<file path="src/rtl/adc_scan_scheduler_if.sv">
// Interface between the scan scheduler and the ADC/opamp Control FSM.
//
// Handshake (level based, one request at a time):
//   The scheduler raises exactly one req_* only while Control reports
//   ctrl_idle=1. Control acknowledges by dropping ctrl_idle; the scheduler
//   drops the request on that same edge. For a conversion, Control then
//   pulses data_ready once the result is readable, and the transaction is
//   complete when ctrl_idle returns to 1. A reconfig completes when
//   ctrl_idle returns to 1 after the acknowledge.
//
// Signals:
//   req_adc1, req_adc2, req_reconfig : scheduler -> Control, level requests
//   ctrl_idle                        : Control -> scheduler, Control waiting
//   data_ready                       : Control -> scheduler, result readable
interface adc_scan_scheduler_if;
  logic req_adc1;
  logic req_adc2;
  logic req_reconfig;
  logic ctrl_idle;
  logic data_ready;

  modport master (
    output req_adc1,
    output req_adc2,
    output req_reconfig,
    input  ctrl_idle,
    input  data_ready
  );

  modport slave (
    input  req_adc1,
    input  req_adc2,
    input  req_reconfig,
    output ctrl_idle,
    output data_ready
  );
endinterface

</file>
<file path="src/rtl/adc_scan_scheduler.sv">
// Periodic ADC scan scheduler sitting on top of the ADC/opamp Control FSM.
// A timer schedules scans of the channels enabled in chan_mask (ADC1, then
// ADC2); reconfig requests are dispatched between scans; a watchdog abandons
// any sequence stuck too long in one state.
//
// Ports:
//   clk, rst       clock, asynchronous active-high reset
//   enable         periodic scanning on
//   period         scan period in cycles (0 behaves as 1)
//   chan_mask      bit0 = ADC1, bit1 = ADC2, sampled when a scan starts
//   reconfig_req   1-cycle pulse requesting a reconfiguration
//   err_clr        1-cycle pulse clearing timeout_err and overrun
//   ctrl           handshake with Control (master side)
//   busy           FSM not idle
//   scan_done      1-cycle pulse when a scan completes
//   reconfig_done  1-cycle pulse when a reconfig completes
//   sample_cnt     number of completed scans (wraps)
//   timeout_err    sticky, watchdog fired
//   overrun        sticky, timer ticked while a scan was still pending
//   state_dbg      current FSM state encoding
module adc_scan_scheduler #(
  parameter int PERIOD_W = 16,
  parameter int TIMEOUT  = 50000,
  parameter int TO_W     = 16
) (
  input  logic                clk,
  input  logic                rst,
  input  logic                enable,
  input  logic [PERIOD_W-1:0] period,
  input  logic [1:0]          chan_mask,
  input  logic                reconfig_req,
  input  logic                err_clr,
  adc_scan_scheduler_if.master ctrl,
  output logic                busy,
  output logic                scan_done,
  output logic                reconfig_done,
  output logic [15:0]         sample_cnt,
  output logic                timeout_err,
  output logic                overrun,
  output logic [2:0]          state_dbg
);

  typedef enum logic [2:0] {
    S_IDLE   = 3'd0,
    S_R_REQ  = 3'd1,
    S_R_WAIT = 3'd2,
    S_C_REQ  = 3'd3,
    S_C_DATA = 3'd4,
    S_C_END  = 3'd5
  } state_t;

  // The forced exit happens on the edge where the counter would reach
  // TIMEOUT-1, so no state is occupied for more than TIMEOUT-1 cycles.
  localparam logic [TO_W-1:0] WD_LAST = TO_W'(TIMEOUT - 2);

  state_t              state, state_d;
  logic [PERIOD_W-1:0] timer, period_m1;
  logic                tick;
  logic                scan_pend, rcfg_pend;
  logic [1:0]          mask_q, mask_d;
  logic                ch_q, ch_d;      // channel being converted: 0 = ADC1, 1 = ADC2
  logic [TO_W-1:0]     wd;
  logic                wd_fire;
  logic                scan_start, scan_fin, rcfg_fin;

  assign period_m1 = (period == '0) ? '0 : period - PERIOD_W'(1);
  assign tick      = enable && (timer == period_m1);
  assign wd_fire   = (state != S_IDLE) && (wd == WD_LAST);
  assign busy      = (state != S_IDLE);
  assign state_dbg = state;

  always_ff @(posedge clk or posedge rst) begin
    if (rst)          timer <= '0;
    else if (!enable) timer <= '0;
    else if (tick)    timer <= '0;
    else              timer <= timer + PERIOD_W'(1);
  end

  always_comb begin
    state_d    = state;
    mask_d     = mask_q;
    ch_d       = ch_q;
    scan_start = 1'b0;
    scan_fin   = 1'b0;
    rcfg_fin   = 1'b0;
    case (state)
      S_IDLE: begin
        if (ctrl.ctrl_idle) begin
          if (rcfg_pend) begin
            state_d = S_R_REQ;
          end else if (scan_pend) begin
            scan_start = 1'b1;
            mask_d     = chan_mask;
            if (chan_mask[0]) begin
              state_d = S_C_REQ;
              ch_d    = 1'b0;
            end else if (chan_mask[1]) begin
              state_d = S_C_REQ;
              ch_d    = 1'b1;
            end
          end
        end
      end
      S_R_REQ:  if (!ctrl.ctrl_idle) state_d = S_R_WAIT;
      S_R_WAIT: begin
        if (ctrl.ctrl_idle) begin
          state_d  = S_IDLE;
          rcfg_fin = 1'b1;
        end
      end
      S_C_REQ:  if (!ctrl.ctrl_idle) state_d = S_C_DATA;
      S_C_DATA: if (ctrl.data_ready) state_d = S_C_END;
      S_C_END: begin
        if (ctrl.ctrl_idle) begin
          if (!ch_q && mask_q[1]) begin
            state_d = S_C_REQ;
            ch_d    = 1'b1;
          end else begin
            state_d  = S_IDLE;
            scan_fin = 1'b1;
          end
        end
      end
      default: state_d = S_IDLE;
    endcase
    // Watchdog overrides everything: abandoned work reports no completion.
    if (wd_fire) begin
      state_d  = S_IDLE;
      scan_fin = 1'b0;
      rcfg_fin = 1'b0;
    end
  end

  always_ff @(posedge clk or posedge rst) begin
    if (rst) begin
      state             <= S_IDLE;
      mask_q            <= '0;
      ch_q              <= 1'b0;
      ctrl.req_adc1     <= 1'b0;
      ctrl.req_adc2     <= 1'b0;
      ctrl.req_reconfig <= 1'b0;
      scan_done         <= 1'b0;
      reconfig_done     <= 1'b0;
      sample_cnt        <= '0;
      wd                <= '0;
    end else begin
      state             <= state_d;
      mask_q            <= mask_d;
      ch_q              <= ch_d;
      // Requests follow the next state so they rise on the entry edge
      // (when ctrl_idle was 1) and fall on the acknowledge edge.
      ctrl.req_adc1     <= (state_d == S_C_REQ) && !ch_d;
      ctrl.req_adc2     <= (state_d == S_C_REQ) && ch_d;
      ctrl.req_reconfig <= (state_d == S_R_REQ);
      scan_done         <= scan_fin;
      reconfig_done     <= rcfg_fin;
      if (scan_fin) sample_cnt <= sample_cnt + 16'd1;
      if ((state_d != state) || (state == S_IDLE)) wd <= '0;
      else                                         wd <= wd + TO_W'(1);
    end
  end

  // Pending flags and sticky errors: a set in the same cycle as a clear wins.
  always_ff @(posedge clk or posedge rst) begin
    if (rst) begin
      scan_pend   <= 1'b0;
      rcfg_pend   <= 1'b0;
      overrun     <= 1'b0;
      timeout_err <= 1'b0;
    end else begin
      if (tick)            scan_pend <= 1'b1;
      else if (scan_start) scan_pend <= 1'b0;

      if (reconfig_req)  rcfg_pend <= 1'b1;
      else if (rcfg_fin) rcfg_pend <= 1'b0;

      if (tick && scan_pend) overrun <= 1'b1;
      else if (err_clr)      overrun <= 1'b0;

      if (wd_fire)      timeout_err <= 1'b1;
      else if (err_clr) timeout_err <= 1'b0;
    end
  end

endmodule

</file>
<file path="src/flat_wrapper.sv">
// flat-port wrapper written by rule: the top's interface ports become plain ports
module adc_scan_scheduler_flat 
#(
  parameter int PERIOD_W = 16,
  parameter int TIMEOUT  = 50000,
  parameter int TO_W     = 16
)
  (clk, rst, enable, period, chan_mask, reconfig_req, err_clr, busy, scan_done, reconfig_done, sample_cnt, timeout_err, overrun, state_dbg, ctrl_req_adc1, ctrl_req_adc2, ctrl_req_reconfig, ctrl_ctrl_idle, ctrl_data_ready);
  adc_scan_scheduler_if ctrl_i ();
  input  logic clk;
  input  logic rst;
  input  logic enable;
  input  logic [PERIOD_W-1:0] period;
  input  logic [1:0] chan_mask;
  input  logic reconfig_req;
  input  logic err_clr;
  output logic busy;
  output logic scan_done;
  output logic reconfig_done;
  output logic [15:0] sample_cnt;
  output logic timeout_err;
  output logic overrun;
  output logic [2:0] state_dbg;
  output wire logic [$bits(ctrl_i.req_adc1)-1:0] ctrl_req_adc1;
  output wire logic [$bits(ctrl_i.req_adc2)-1:0] ctrl_req_adc2;
  output wire logic [$bits(ctrl_i.req_reconfig)-1:0] ctrl_req_reconfig;
  input wire logic [$bits(ctrl_i.ctrl_idle)-1:0] ctrl_ctrl_idle;
  input wire logic [$bits(ctrl_i.data_ready)-1:0] ctrl_data_ready;
  assign ctrl_req_adc1 = ctrl_i.req_adc1;
  assign ctrl_req_adc2 = ctrl_i.req_adc2;
  assign ctrl_req_reconfig = ctrl_i.req_reconfig;
  assign ctrl_i.ctrl_idle = ctrl_ctrl_idle;
  assign ctrl_i.data_ready = ctrl_data_ready;
  adc_scan_scheduler #(.PERIOD_W(PERIOD_W), .TIMEOUT(TIMEOUT), .TO_W(TO_W)) u_core (.clk(clk), .rst(rst), .enable(enable), .period(period), .chan_mask(chan_mask), .reconfig_req(reconfig_req), .err_clr(err_clr), .ctrl(ctrl_i), .busy(busy), .scan_done(scan_done), .reconfig_done(reconfig_done), .sample_cnt(sample_cnt), .timeout_err(timeout_err), .overrun(overrun), .state_dbg(state_dbg));
endmodule
</file>
<file path="config.mk">
export PLATFORM = asap7
export DESIGN_NAME = adc_scan_scheduler_flat
export DESIGN_NICKNAME = d
export VERILOG_FILES = /design/src/rtl/adc_scan_scheduler_if.sv /design/src/rtl/adc_scan_scheduler.sv /design/src/flat_wrapper.sv
export SDC_FILE = /design/constraint.sdc
export NUM_CORES = 1
export LEC_CHECK = 0
export BUFFER_PORTS_ARGS = -buffer_cell BUFx2_ASAP7_75t_R
export CAP_MARGIN = 20
export CORE_MARGIN = 1
export CORE_UTILIZATION = 59
export CORNER = TC
export CTS_CLUSTER_DIAMETER = 50
export DETAILED_ROUTE_END_ITERATION = 7
export MAX_ROUTING_LAYER = M5
export PLACE_DENSITY = 0.82
export SLEW_MARGIN = 20
export SYNTH_ARGS = -nofsm -noshare
export SYNTH_HDL_FRONTEND = slang
export SYNTH_SLANG_ARGS = --single-unit
</file>
<file path="constraint.sdc">
# times in ps, capacitances in fF
create_clock -name clk -period 520 [get_ports clk]
set_input_delay 78 -clock clk [delete_from_list [all_inputs] [get_ports clk]]
set_output_delay 78 -clock clk [all_outputs]
set_load 0.5 [all_outputs]
</file>
==> run_results.csv, run 1 <==
group,metric,value,unit
critical_path,setup.worst_path.class,"flop to flop",
sta,layout_setup_ws,76.1,ps
yosys,synth.top_cells.by_area,"DFFASRHQNx1 (40%), XOR2x2 (6.6%), XNOR2x2 (6.3%)",
clock_tree,cts_num_sinks,62,
clock_tree,tritoncts,"done",
clock_tree,clkLatencyLatePin,65,ps
yosys,netlist_area,58.7,um2
place,place_congestion,0.598,
hold_path,whs_path_depth,2,
floorplan,die_w,12.0,um
critical_path,critPathCaptureType,"flop",
floorplan,num_rows,36,
yosys,synth_seq_cells,62,
critical_path,rr_startpoint,"u_core.timer[2]",
yosys,ys_seq_area_share,40.0,%
cells_and_area,final_area,67.1,um2
critical_path,rrSetupSlack,76,ps
yosys,yosysMostFrequentCell,"DFFASRHQNx1",
cells_and_area,multi_input_area,31.3,um2
detailed_routing,vias,4068,
critical_path,max_stage_delay,90,ps
critical_path,critPathRequiredTime,565,ps
place,hpwl,782,um
sta,worst_slew_pin_slew,133,ps
detailed_routing,finalWirelength,1010,um
clock_tree,cts_setup_buffers,0,
power,p_per_area,5100,nW/um2
detailed_routing,viasPerCell,7.01,
hold_path,hold_end,"u_core.ch_q",
clock_tree,clockBufferDepth,2,
hold_path,worstHoldPathType,"input pin to flop",
yosys,async_flop_share,100,%
sta,setup_viol,0,
clock_tree,cts_buffers,9,
floorplan,die_area,143,um2
grt,overflow,0,
place,dpl-instance-area,65.6,um2
detailed_routing,ant_nets,0,
yosys,synth_top_area_share,40.0,%
cells_and_area,layout-drive-gt1-share,32.9,%
cells_and_area,nFillCells,497,
power,ir_drop,3.42,mV
clock_tree,ctsResizeCount,0,
grt,grt_pass1_wl,1740,um
sta,fin_skew,7.10,ps
yosys,ys_top_cells_by_count,"DFFASRHQNx1 (62), INVx1 (46), XOR2x2 (24)",
yosys,yosysWarnings,1,
hold_path,hp-start,"chan_mask[0]",
clock_tree,hold_buffers,0,
detailed_routing,drc,0,
yosys,synth_ff_type,"DFFASRHQNx1",
sta,fin_crit_sh,85.4,%
yosys,ys_types,42,
floorplan,die_h,12.0,um
critical_path,r2r_end,"u_core.timer[15]",
critical_path,cp_max_fo,6,
sta,rsz0062_at_grt,"no",
cells_and_area,antenna_cells,0,
sta,slew_violations,0,
detailed_routing,dr.pass1.iters,4,
power,leakagePower,0.0459,uW
place,pre_cts_ws,51.9,ps
cells_and_area,final-seq-area,23.5,um2
sta,max_slew_margin,58.5,%
floorplan,start_util,60.8,%
clock_tree,clk_pin_slew_worst_paths,38,ps
yosys,syn_area_per_cell,0.148,um2
sta,finalHoldViolations,0,
clock_tree,cts_root_buffer,"BUFx2",
critical_path,cp.arrival,489,ps
detailed_routing,routedWlPerCell,1.74,um
detailed_routing,drt_iter0_drc,65,
clock_tree,htree_levels,3,
place,port-buffer-count,51,
floorplan,core_area,96.6,um2
cells_and_area,syn2layout_area_growth,14.4,%
yosys,syn_inst,397,
sta,fmax,2250,MHz
floorplan,io_pins,52,
cells_and_area,final_nets,528,
status,status,"finished, final reports clean",
grt,grt_max_degree,33,
critical_path,rr_worst_depth,7,
critical_path,crit_slowest_cell,"DFFASRHQNx1",
sta,finalSetupTns,0,ps
critical_path,path_cells,"OR5x1 -> OR4x1 -> OR3x1 -> OR3x1 -> OR4x1 -> XOR2x2 -> AND3x2",
sta,finalCriticalPeriod,444,ps
yosys,synth_top_area_cell,"DFFASRHQNx1",
flow_run,drv_cap,0,
critical_path,start_kind,"flop",
grt,track_usage,11.4,%
grt,first_global_vias,3854,
report_power, final:
group          switching [uW]  internal, uW  total [uW]
Sequential               16.9           107         124
Clock                    57.1          37.4        94.5
Combinational            70.0          53.9         124
per-layer routing:
metal | share of wire, % | GRT usage (%) | vias up | wire length [um]
M1 | - | - | 1549 | -
M2 | 38 | 20.4 | 2248 | 379
M3 | 51 | 17.9 | 223 | 520
M4 | 7.5 | 1.80 | 48 | 76
M5 | 3.3 | 2.74 | 0 | 33
M6 | 0 | - | 0 | 0
M7 | 0 | - | - | 0
how the worst max path moves through the flow:
stage,slack (ps),end,cells past startpoint,start
after floorplan,106,u_core.timer[11],11,period[8]
after global placement,57,u_core.timer[14],8,period[4]
after detailed placement,52,u_core.timer[14],8,period[2]
after CTS,79,u_core.timer[15],7,u_core.timer[2]
after global routing,71,u_core.timer[15],7,u_core.timer[2]
final,76,u_core.timer[15],7,u_core.timer[2]
kinds of logic (layout without fill, tap and decap cells):
| family | count (synthesis) | count (layout) | share of synthesized area (%) |
|---|---|---|---|
| AO/OA/AOI/OAI | 70 | 70 | 14.9 |
| flip-flops | 62 | 62 | 40.0 |
| AND/OR/NAND/NOR | 149 | 149 | 24.9 |
| other | 1 | 62 | 0.0745 |
| buffers and inverters | 66 | 116 | 6.58 |
| XOR/XNOR | 49 | 49 | 13.4 |
cells in the final DEF, fill, tap and decap left out, drive strengths merged, types with 3 or more instances in the layout:
| master | n |
|---|---|
| DFFASRHQN | 62 |
| INV | 52 |
| AND2 | 11 |
| AO21 | 14 |
| OA21 | 6 |
| NAND2 | 13 |
| OR5 | 10 |
| XOR2 | 24 |
| AOI21 | 7 |
| OR2 | 8 |
| TIEHI | 62 |
| NOR2 | 13 |
| XNOR2 | 25 |
| BUF | 64 |
| OR3 | 22 |
| AO22 | 4 |
| AO32 | 3 |
| AND4 | 25 |
| AND5 | 4 |
| AND3 | 21 |
| OA31 | 5 |
| OR4 | 18 |
| AOI211 | 3 |
| OAI21 | 19 |
flip-flops by register name, indices dropped and copies added (netlist names):
signal,count
u_core.state_dbg,3
u_core.sample_cnt,16
u_core.ctrl.req_adc2,1
u_core.ch_q,1
u_core.ctrl.req_adc1,1
u_core.overrun,1
u_core.scan_done,1
u_core.timer,16
u_core.reconfig_done,1
u_core.mask_q,1
u_core.wd,16
u_core.scan_pend,1
u_core.rcfg_pend,1
u_core.timeout_err,1
u_core.ctrl.req_reconfig,1
final cells by class:
cell class              instances  share of cell area [%]
clock buffers                  11                    1.54
clock inverters                 5                   0.739
inverters                      47                    3.13
multi-input cells             268                    46.6
flip-flops and latches         62                    35.0
well taps                      72                    3.13
tie cells                      62                    4.04
repair buffers                 53                    5.80
stage by stage:
step / total power, uW / util (%) / hold slack, ps / instances
floorplan: 230 / - / 57.6 / 458
global placement: 250 / 67.9 / 59.4 / 564
detailed placement: 251 / 67.9 / 61.0 / 564
CTS: 343 / 69.5 / 21.5 / 580
global route: 356 / 69.5 / 18.1 / 580
finish: 343 / 69.5 / 22.1 / 580
worst max-delay path: cells and delay by family, from the launching register on:
family / cells / cell delay, ps
AND/OR/NAND/NOR: 6 / 296
flip-flops: 1 / 90
XOR/XNOR: 1 / 36
(Power assumes the default switching activity.)
==> run 2: changes to the inputs <==
--- a/config.mk
+++ b/config.mk
@@ -7,14 +7,12 @@
 export LEC_CHECK = 0
 export BUFFER_PORTS_ARGS = -buffer_cell BUFx2_ASAP7_75t_R
 export CAP_MARGIN = 20
-export CORE_MARGIN = 1
 export CORE_UTILIZATION = 59
 export CORNER = TC
 export CTS_CLUSTER_DIAMETER = 50
 export DETAILED_ROUTE_END_ITERATION = 7
 export MAX_ROUTING_LAYER = M5
 export PLACE_DENSITY = 0.82
-export SLEW_MARGIN = 20
 export SYNTH_ARGS = -nofsm -noshare
 export SYNTH_HDL_FRONTEND = slang
 export SYNTH_SLANG_ARGS = --single-unit
==> constraint.sdc (replaced) <==
# times in ps, capacitances in fF
create_clock -name clk -period 443 [get_ports clk]
set_input_delay 66.45 -clock clk [delete_from_list [all_inputs] [get_ports clk]]
set_output_delay 66.45 -clock clk [all_outputs]
set_load 0.5 [all_outputs]
==> run 2 against run 1 <==
- clock skew decreased by 0.92 ps
- setup slack got worse by 49 ps
- via count increased by 1.9%
- worst hold slack got worse by 8.0 ps
==> run_results.csv, run 2 (synthesis results as in run 1) <==
group,metric,value,unit
place,port-buffer-count,51,
clock_tree,clkLatencyLatePin,62,ps
clock_tree,hold_buffers,0,
detailed_routing,m3_length,511,um
sta,layout_setup_ws,27.5,ps
flow_run,drv_cap,0,
sta,finalCriticalPeriod,415,ps
floorplan,num_rows,36,
critical_path,path_cells,"OR5x1 -> OR4x1 -> OR3x1 -> OR3x1 -> OR4x1 -> XOR2x2 -> AND3x2",
detailed_routing,drc,0,
sta,fmax,2410,MHz
critical_path,cp_max_fo,5,
grt,grt_pass1_wl,1720,um
detailed_routing,ant_nets,0,
detailed_routing,m4_length,90,um
critical_path,crit_buf_inv,0,
sta,fin_skew,6.17,ps
cells_and_area,utilization,70.8,%
grt,overflow,0,
clock_tree,cts_root_buffer,"BUFx2",
cells_and_area,nFillCells,476,
detailed_routing,viasPerCell,6.97,
power,p_per_area,5970,nW/um2
floorplan,core_area,96.6,um2
hold_path,worstHoldPathType,"input pin to flop",
sta,holdWs,14.2,ps
cells_and_area,antenna_cells,0,
sta,slew_violations,0,
floorplan,die_w,12.0,um
sta,worst_slew_pin_slew,275,ps
grt,grt_max_degree,63,
clock_tree,clockBufferDepth,2,
sta,fin_crit_sh,93.8,%
sta,rsz0062_at_grt,"no",
critical_path,rrSetupSlack,28,ps
critical_path,crit_slowest_cell,"DFFASRHQNx1",
clock_tree,cts_buffers,9,
cells_and_area,instances_no_fill,595,
critical_path,max_stage_delay,68,ps
detailed_routing,dr.pass1.iters,3,
place,hpwl,777,um
critical_path,crit_family,"simple AND/OR/NAND/NOR gates",
cells_and_area,final_nets,543,
grt,track_usage,11.3,%
place,place_congestion,0.617,
critical_path,critPathCaptureType,"flop",
status,status,"finished, final reports clean",
cells_and_area,layout_common_cells,"BUFx2 (62), DFFASRHQNx1 (62), TIEHIx1 (62)",
critical_path,critPathRequiredTime,487,ps
power,leakagePower,0.0486,uW
clock_tree,tritoncts,"done",
cells_and_area,syn2layout_area_growth,16.6,%
floorplan,io_pins,52,
grt,first_global_vias,3885,
critical_path,setup.worst_path.class,"flop to flop",
clock_tree,htree_levels,3,
detailed_routing,routedWlPerCell,1.68,um
clock_tree,clk_pin_slew_worst_paths,34,ps
place,pre_cts_ws,2.83,ps
clock_tree,cts_num_sinks,62,
sta,setup_viol,0,
clock_tree,ctsResizeCount,0,
detailed_routing,drt-m2-wl,367,um
detailed_routing,finalWirelength,1000,um
clock_tree,cts_setup_buffers,0,
critical_path,cp.arrival,460,ps
detailed_routing,vias,4145,
detailed_routing,drt_iter0_drc,138,
critical_path,start_kind,"flop",
cells_and_area,reg.largest.list,"u_core.sample_cnt (16), u_core.timer (16), u_core.wd (16)",
floorplan,die_area,143,um2
floorplan,start_util,60.8,%
place,dpl.cell_count,579,
floorplan,die_h,12.0,um
sta,max_slew_margin,14.2,%
power,ir_drop,4.54,mV
cells_and_area,layout-drive-gt1-share,34.8,%
sta,finalSetupTns,0,ps
sta,finalHoldViolations,0,
-- run 2: cell types whose count changed in the layout (fill, tap and decap cells not counted), sizes merged --
cell / change
BUF: +17
INV: -2
-- run 2: routing by layer --
| layer | GRT usage (%) | share of wire [%] | up-vias |
|---|---|---|---|
| M6 | - | 0 | 0 |
| M4 | 2.38 | 9.0 | 43 |
| M7 | - | 0 | - |
| M2 | 19.7 | 37 | 2293 |
| M3 | 17.7 | 51 | 229 |
| M1 | - | - | 1580 |
| M5 | 2.37 | 3.0 | 0 |
-- run 2: where the power goes --
part           total, uW  internal, uW  leakage, uW  switching, uW
Combinational        158          67.6       0.0373           90.4
Clock                111          47.7      0.00175           63.0
Sequential           140           126      0.00953           13.7
-- run 2: worst paths after layout --
check	depth (start not counted)	endpoint	start
worst min-delay path	2	u_core.ch_q	chan_mask[0]
worst min register to register	1	u_core.rcfg_pend	u_core.rcfg_pend
worst max-delay path	7	u_core.timer[15]	u_core.timer[2]
max in group asynchronous	2	u_core.state_dbg[2]	rst
min in group asynchronous	2	u_core.sample_cnt[7]	rst
worst max register to register	7	u_core.timer[15]	u_core.timer[2]
-- run 2: cell type report --
cell class	count	area (um2)	share of cell area, %
multi-input combinational	268	31.3	45.7
clock buffer	13	1.21	1.77
inverter	47	2.10	3.07
tap	72	2.10	3.07
sequential	62	23.5	34.4
timing repair buffer	68	5.21	7.61
tie	62	2.71	3.96
clock inverter	3	0.306	0.448
-- run 2: through the flow --
stage	cell area [um2]	power, uW
after detailed placement	66.9	300
after CTS	68.4	409
final	68.4	409
after global routing	68.4	423
after global placement	66.9	299
after floorplan	61.4	270
-- run 2: worst reg2reg max path: stages, from the launching register on --
cell	delay, ps
DFFASRHQNx1	68
OR5x1	66
OR4x1	58
OR3x1	46
OR3x1	48
OR4x1	48
XOR2x2	36
AND3x2	27
==> run 3: changes to the inputs <==
--- a/config.mk
+++ b/config.mk
@@ -5,9 +5,10 @@
 export SDC_FILE = /design/constraint.sdc
 export NUM_CORES = 1
 export LEC_CHECK = 0
+export ABC_AREA = 1
 export BUFFER_PORTS_ARGS = -buffer_cell BUFx2_ASAP7_75t_R
 export CAP_MARGIN = 20
-export CORE_UTILIZATION = 59
+export CORE_UTILIZATION = 60
 export CORNER = TC
 export CTS_CLUSTER_DIAMETER = 50
 export DETAILED_ROUTE_END_ITERATION = 7
==> run 3 against run 2 <==
- register-to-register slack got worse by 9 ps
- critical path type unchanged
- sequential share of layout area shrank 3.7 points
- maximum frequency decreased by 2.2%
- via count increased by 8.2%
- sequential cell count stayed put
- final cell count up 22%
- sequential power increased by 13%
==> run_results.csv, run 3 <==
group,metric,value,unit
status,status,"finished, final reports clean",
clock_tree,clkLatencyLatePin,64,ps
power,swShare,43.7,%
detailed_routing,drt_iter0_drc,100,
detailed_routing,finalWirelength,1090,um
floorplan,die_area,157,um2
floorplan,io_pins,52,
yosys,synth_seq_cells,62,
cells_and_area,layout_common_cells,"INVx1 (100), NOR2x1 (75), DFFASRHQNx1 (62), TIEHIx1 (62), BUFx2 (60)",
power,power,467,uW
detailed_routing,viasPerCell,6.20,
critical_path,max_stage_delay,82,ps
yosys,synth_top_area_share,35.3,%
grt,track_usage,11.6,%
clock_tree,cts_root_buffer,"BUFx2",
grt,overflow,0,
critical_path,rr_startpoint,"u_core.state_dbg[0]",
power,p_per_area,6090,nW/um2
critical_path,critPathRequiredTime,488,ps
power,leakagePower,0.0523,uW
critical_path,crit_slowest_cell,"DFFASRHQNx1",
sta,fin_crit_sh,95.9,%
clock_tree,cts_num_sinks,62,
place,hpwl,880,um
yosys,ys_types,27,
floorplan,die_h,12.5,um
place,port-buffer-count,51,
cells_and_area,syn2layout_area_growth,15.1,%
critical_path,path_cells,"INVx1 -> OR3x1 -> NAND3x1 -> NOR2x1 -> INVx1 -> NAND2x1 -> XOR2x2 -> INVx1 -> NOR3x1 -> AND3x1",
yosys,async_flop_share,100,%
grt,first_global_vias,4289,
detailed_routing,routedWlPerCell,1.50,um
critical_path,critPathLaunch,"u_core.state_dbg[0]",
yosys,synth_ff_type,"DFFASRHQNx1",
sta,finalSetupTns,0,ps
power,seq_power_share,33.9,%
power,p_comb_share,44.2,%
critical_path,cp.arrival,470,ps
sta,max_slew_margin,48.1,%
cells_and_area,utilization,71.3,%
critical_path,cp_max_fo,12,
grt,grt_max_degree,36,
cells_and_area,final_area,76.6,um2
critical_path,rr_worst_depth,10,
detailed_routing,top_layer,"M5",
yosys,ys_top_cells_by_count,"INVx1 (101), NOR2x1 (75), DFFASRHQNx1 (62)",
detailed_routing,m3_length,538,um
critical_path,critPathCaptureType,"flop",
critical_path,setup.worst_path.class,"flop to flop",
critical_path,rrSetupSlack,18,ps
hold_path,whs_path_depth,2,
critical_path,crit_path_frequent_cell,"INVx1",
place,dpl-instance-area,74.8,um2
power,clkPwrFrac,21.9,%
power,switchingPower,204,uW
grt,grt_pass1_wl,1840,um
detailed_routing,drt-m2-wl,416,um
clock_tree,cts_buffers,9,
detailed_routing,vias,4486,
cells_and_area,reg.largest.list,"u_core.sample_cnt (16), u_core.timer (16), u_core.wd (16)",
cells_and_area,layout_commonest_cell,"INVx1",
clock_tree,clockBufferDepth,2,
yosys,synth.top_cells.by_area,"DFFASRHQNx1 (35%), NOR2x1 (9.9%), XOR2x2 (8.9%)",
sta,fmax,2350,MHz
yosys,yosysWarnings,1,
clock_tree,htree_levels,3,
floorplan,core_area,107,um2
yosys,syn_area_per_cell,0.129,um2
cells_and_area,antenna_cells,0,
yosys,netlist_area,66.6,um2
sta,setup_viol,0,
flow_run,drv_cap,0,
detailed_routing,ant_nets,0,
cells_and_area,layout-drive-gt1-share,24.3,%
yosys,yosysMostFrequentCell,"INVx1",
sta,finalHoldViolations,0,
floorplan,num_rows,38,
detailed_routing,drc,0,
sta,finalCriticalPeriod,425,ps
power,ir_drop,3.69,mV
sta,holdWs,13.0,ps
floorplan,die_w,12.5,um
yosys,synth_top_area_cell,"DFFASRHQNx1",
yosys,ys_seq_area_share,35.3,%
critical_path,crit_path_end,"u_core.wd[5]",
cells_and_area,final_nets,667,
hold_path,worstHoldPathType,"input pin to flop",
sta,fin_skew,6.94,ps
clock_tree,tritoncts,"done",
clock_tree,clk_pin_slew_worst_paths,37,ps
yosys,syn_inst,518,
critical_path,start_kind,"flop",
sta,rsz0062_at_grt,"no",
sta,slew_violations,0,
clock_tree,ctsResizeCount,0,
detailed_routing,dr.pass1.iters,4,
hold_path,hp-start,"chan_mask[0]",
critical_path,r2r_end,"u_core.wd[5]",
sta,worst_slew_pin_slew,166,ps
power,cellInternalPower,263,uW
place,place_congestion,0.645,
floorplan,start_util,62.0,%
detailed_routing,m4_length,93,um
-- run 3: worst max-delay path, delay by kind of cell, from the launching register on --
kind / cells / cell delay [ps]
buf+inv: 3 / 60
simple gates: 6 / 216
flops: 1 / 82
xor+xnor: 1 / 42
-- run 3: layout make-up --
cell class / count / area (um2)
clock buffers: 10 / 0.831
clock inverters: 6 / 0.744
fillers: 572 / 30.8
inverters: 102 / 4.51
multi-input cells: 344 / 37.5
flip-flops and latches: 62 / 23.5
well taps: 76 / 2.22
tie cells: 62 / 2.71
repair buffers: 61 / 4.65
-- run 3: kinds of logic after synthesis --
kind of cell           share of synthesized area (%)
flip-flops                                      35.3
other                                         0.0657
AND/OR/NAND/NOR                                 35.1
AO/OA/AOI/OAI                                   11.5
buffers and inverters                           8.36
XOR/XNOR                                        9.63
-- run 3: how the worst min path moves through the flow --
stage / slack (ps) / end
5_1_grt: 8 / u_core.rcfg_pend
3_3_place_gp: 71 / u_core.overrun
4_1_cts: 12 / u_core.ch_q
3_5_place_dp: 72 / u_core.overrun
2_1_floorplan: 65 / u_core.ch_q
6_report: 13 / u_core.ch_q
-- run 3: metal layers --
metal / vias to the layer above / track usage, %
M7: - / -
M6: 0 / -
M5: 0 / 2.69
M4: 41 / 1.90
M3: 218 / 18.4
M2: 2444 / 20.7
M1: 1783 / -
-- run 3: power by group through the flow --
stage	logic (uW)	registers, uW	clock network (uW)
floorplan	168	158	0
global placement	197	163	0
detailed placement	199	163	0
CTS	199	159	104
global route	217	159	109
finish	206	158	102
-- run 3: timing repair --
| item | CTS | global route |
|---|---|---|
| setup buffers | 0 | 3 |
| hold buffers | 0 | 0 |
| setup endpoints to repair | 0 | 12 |
-- run 3: through the flow --
step,worst slack [ps],cells
CTS,13.1,720
detailed placement,1.82,704
global placement,8.52,704
finish,18.2,723
global route,3.37,723
floorplan,38.1,579
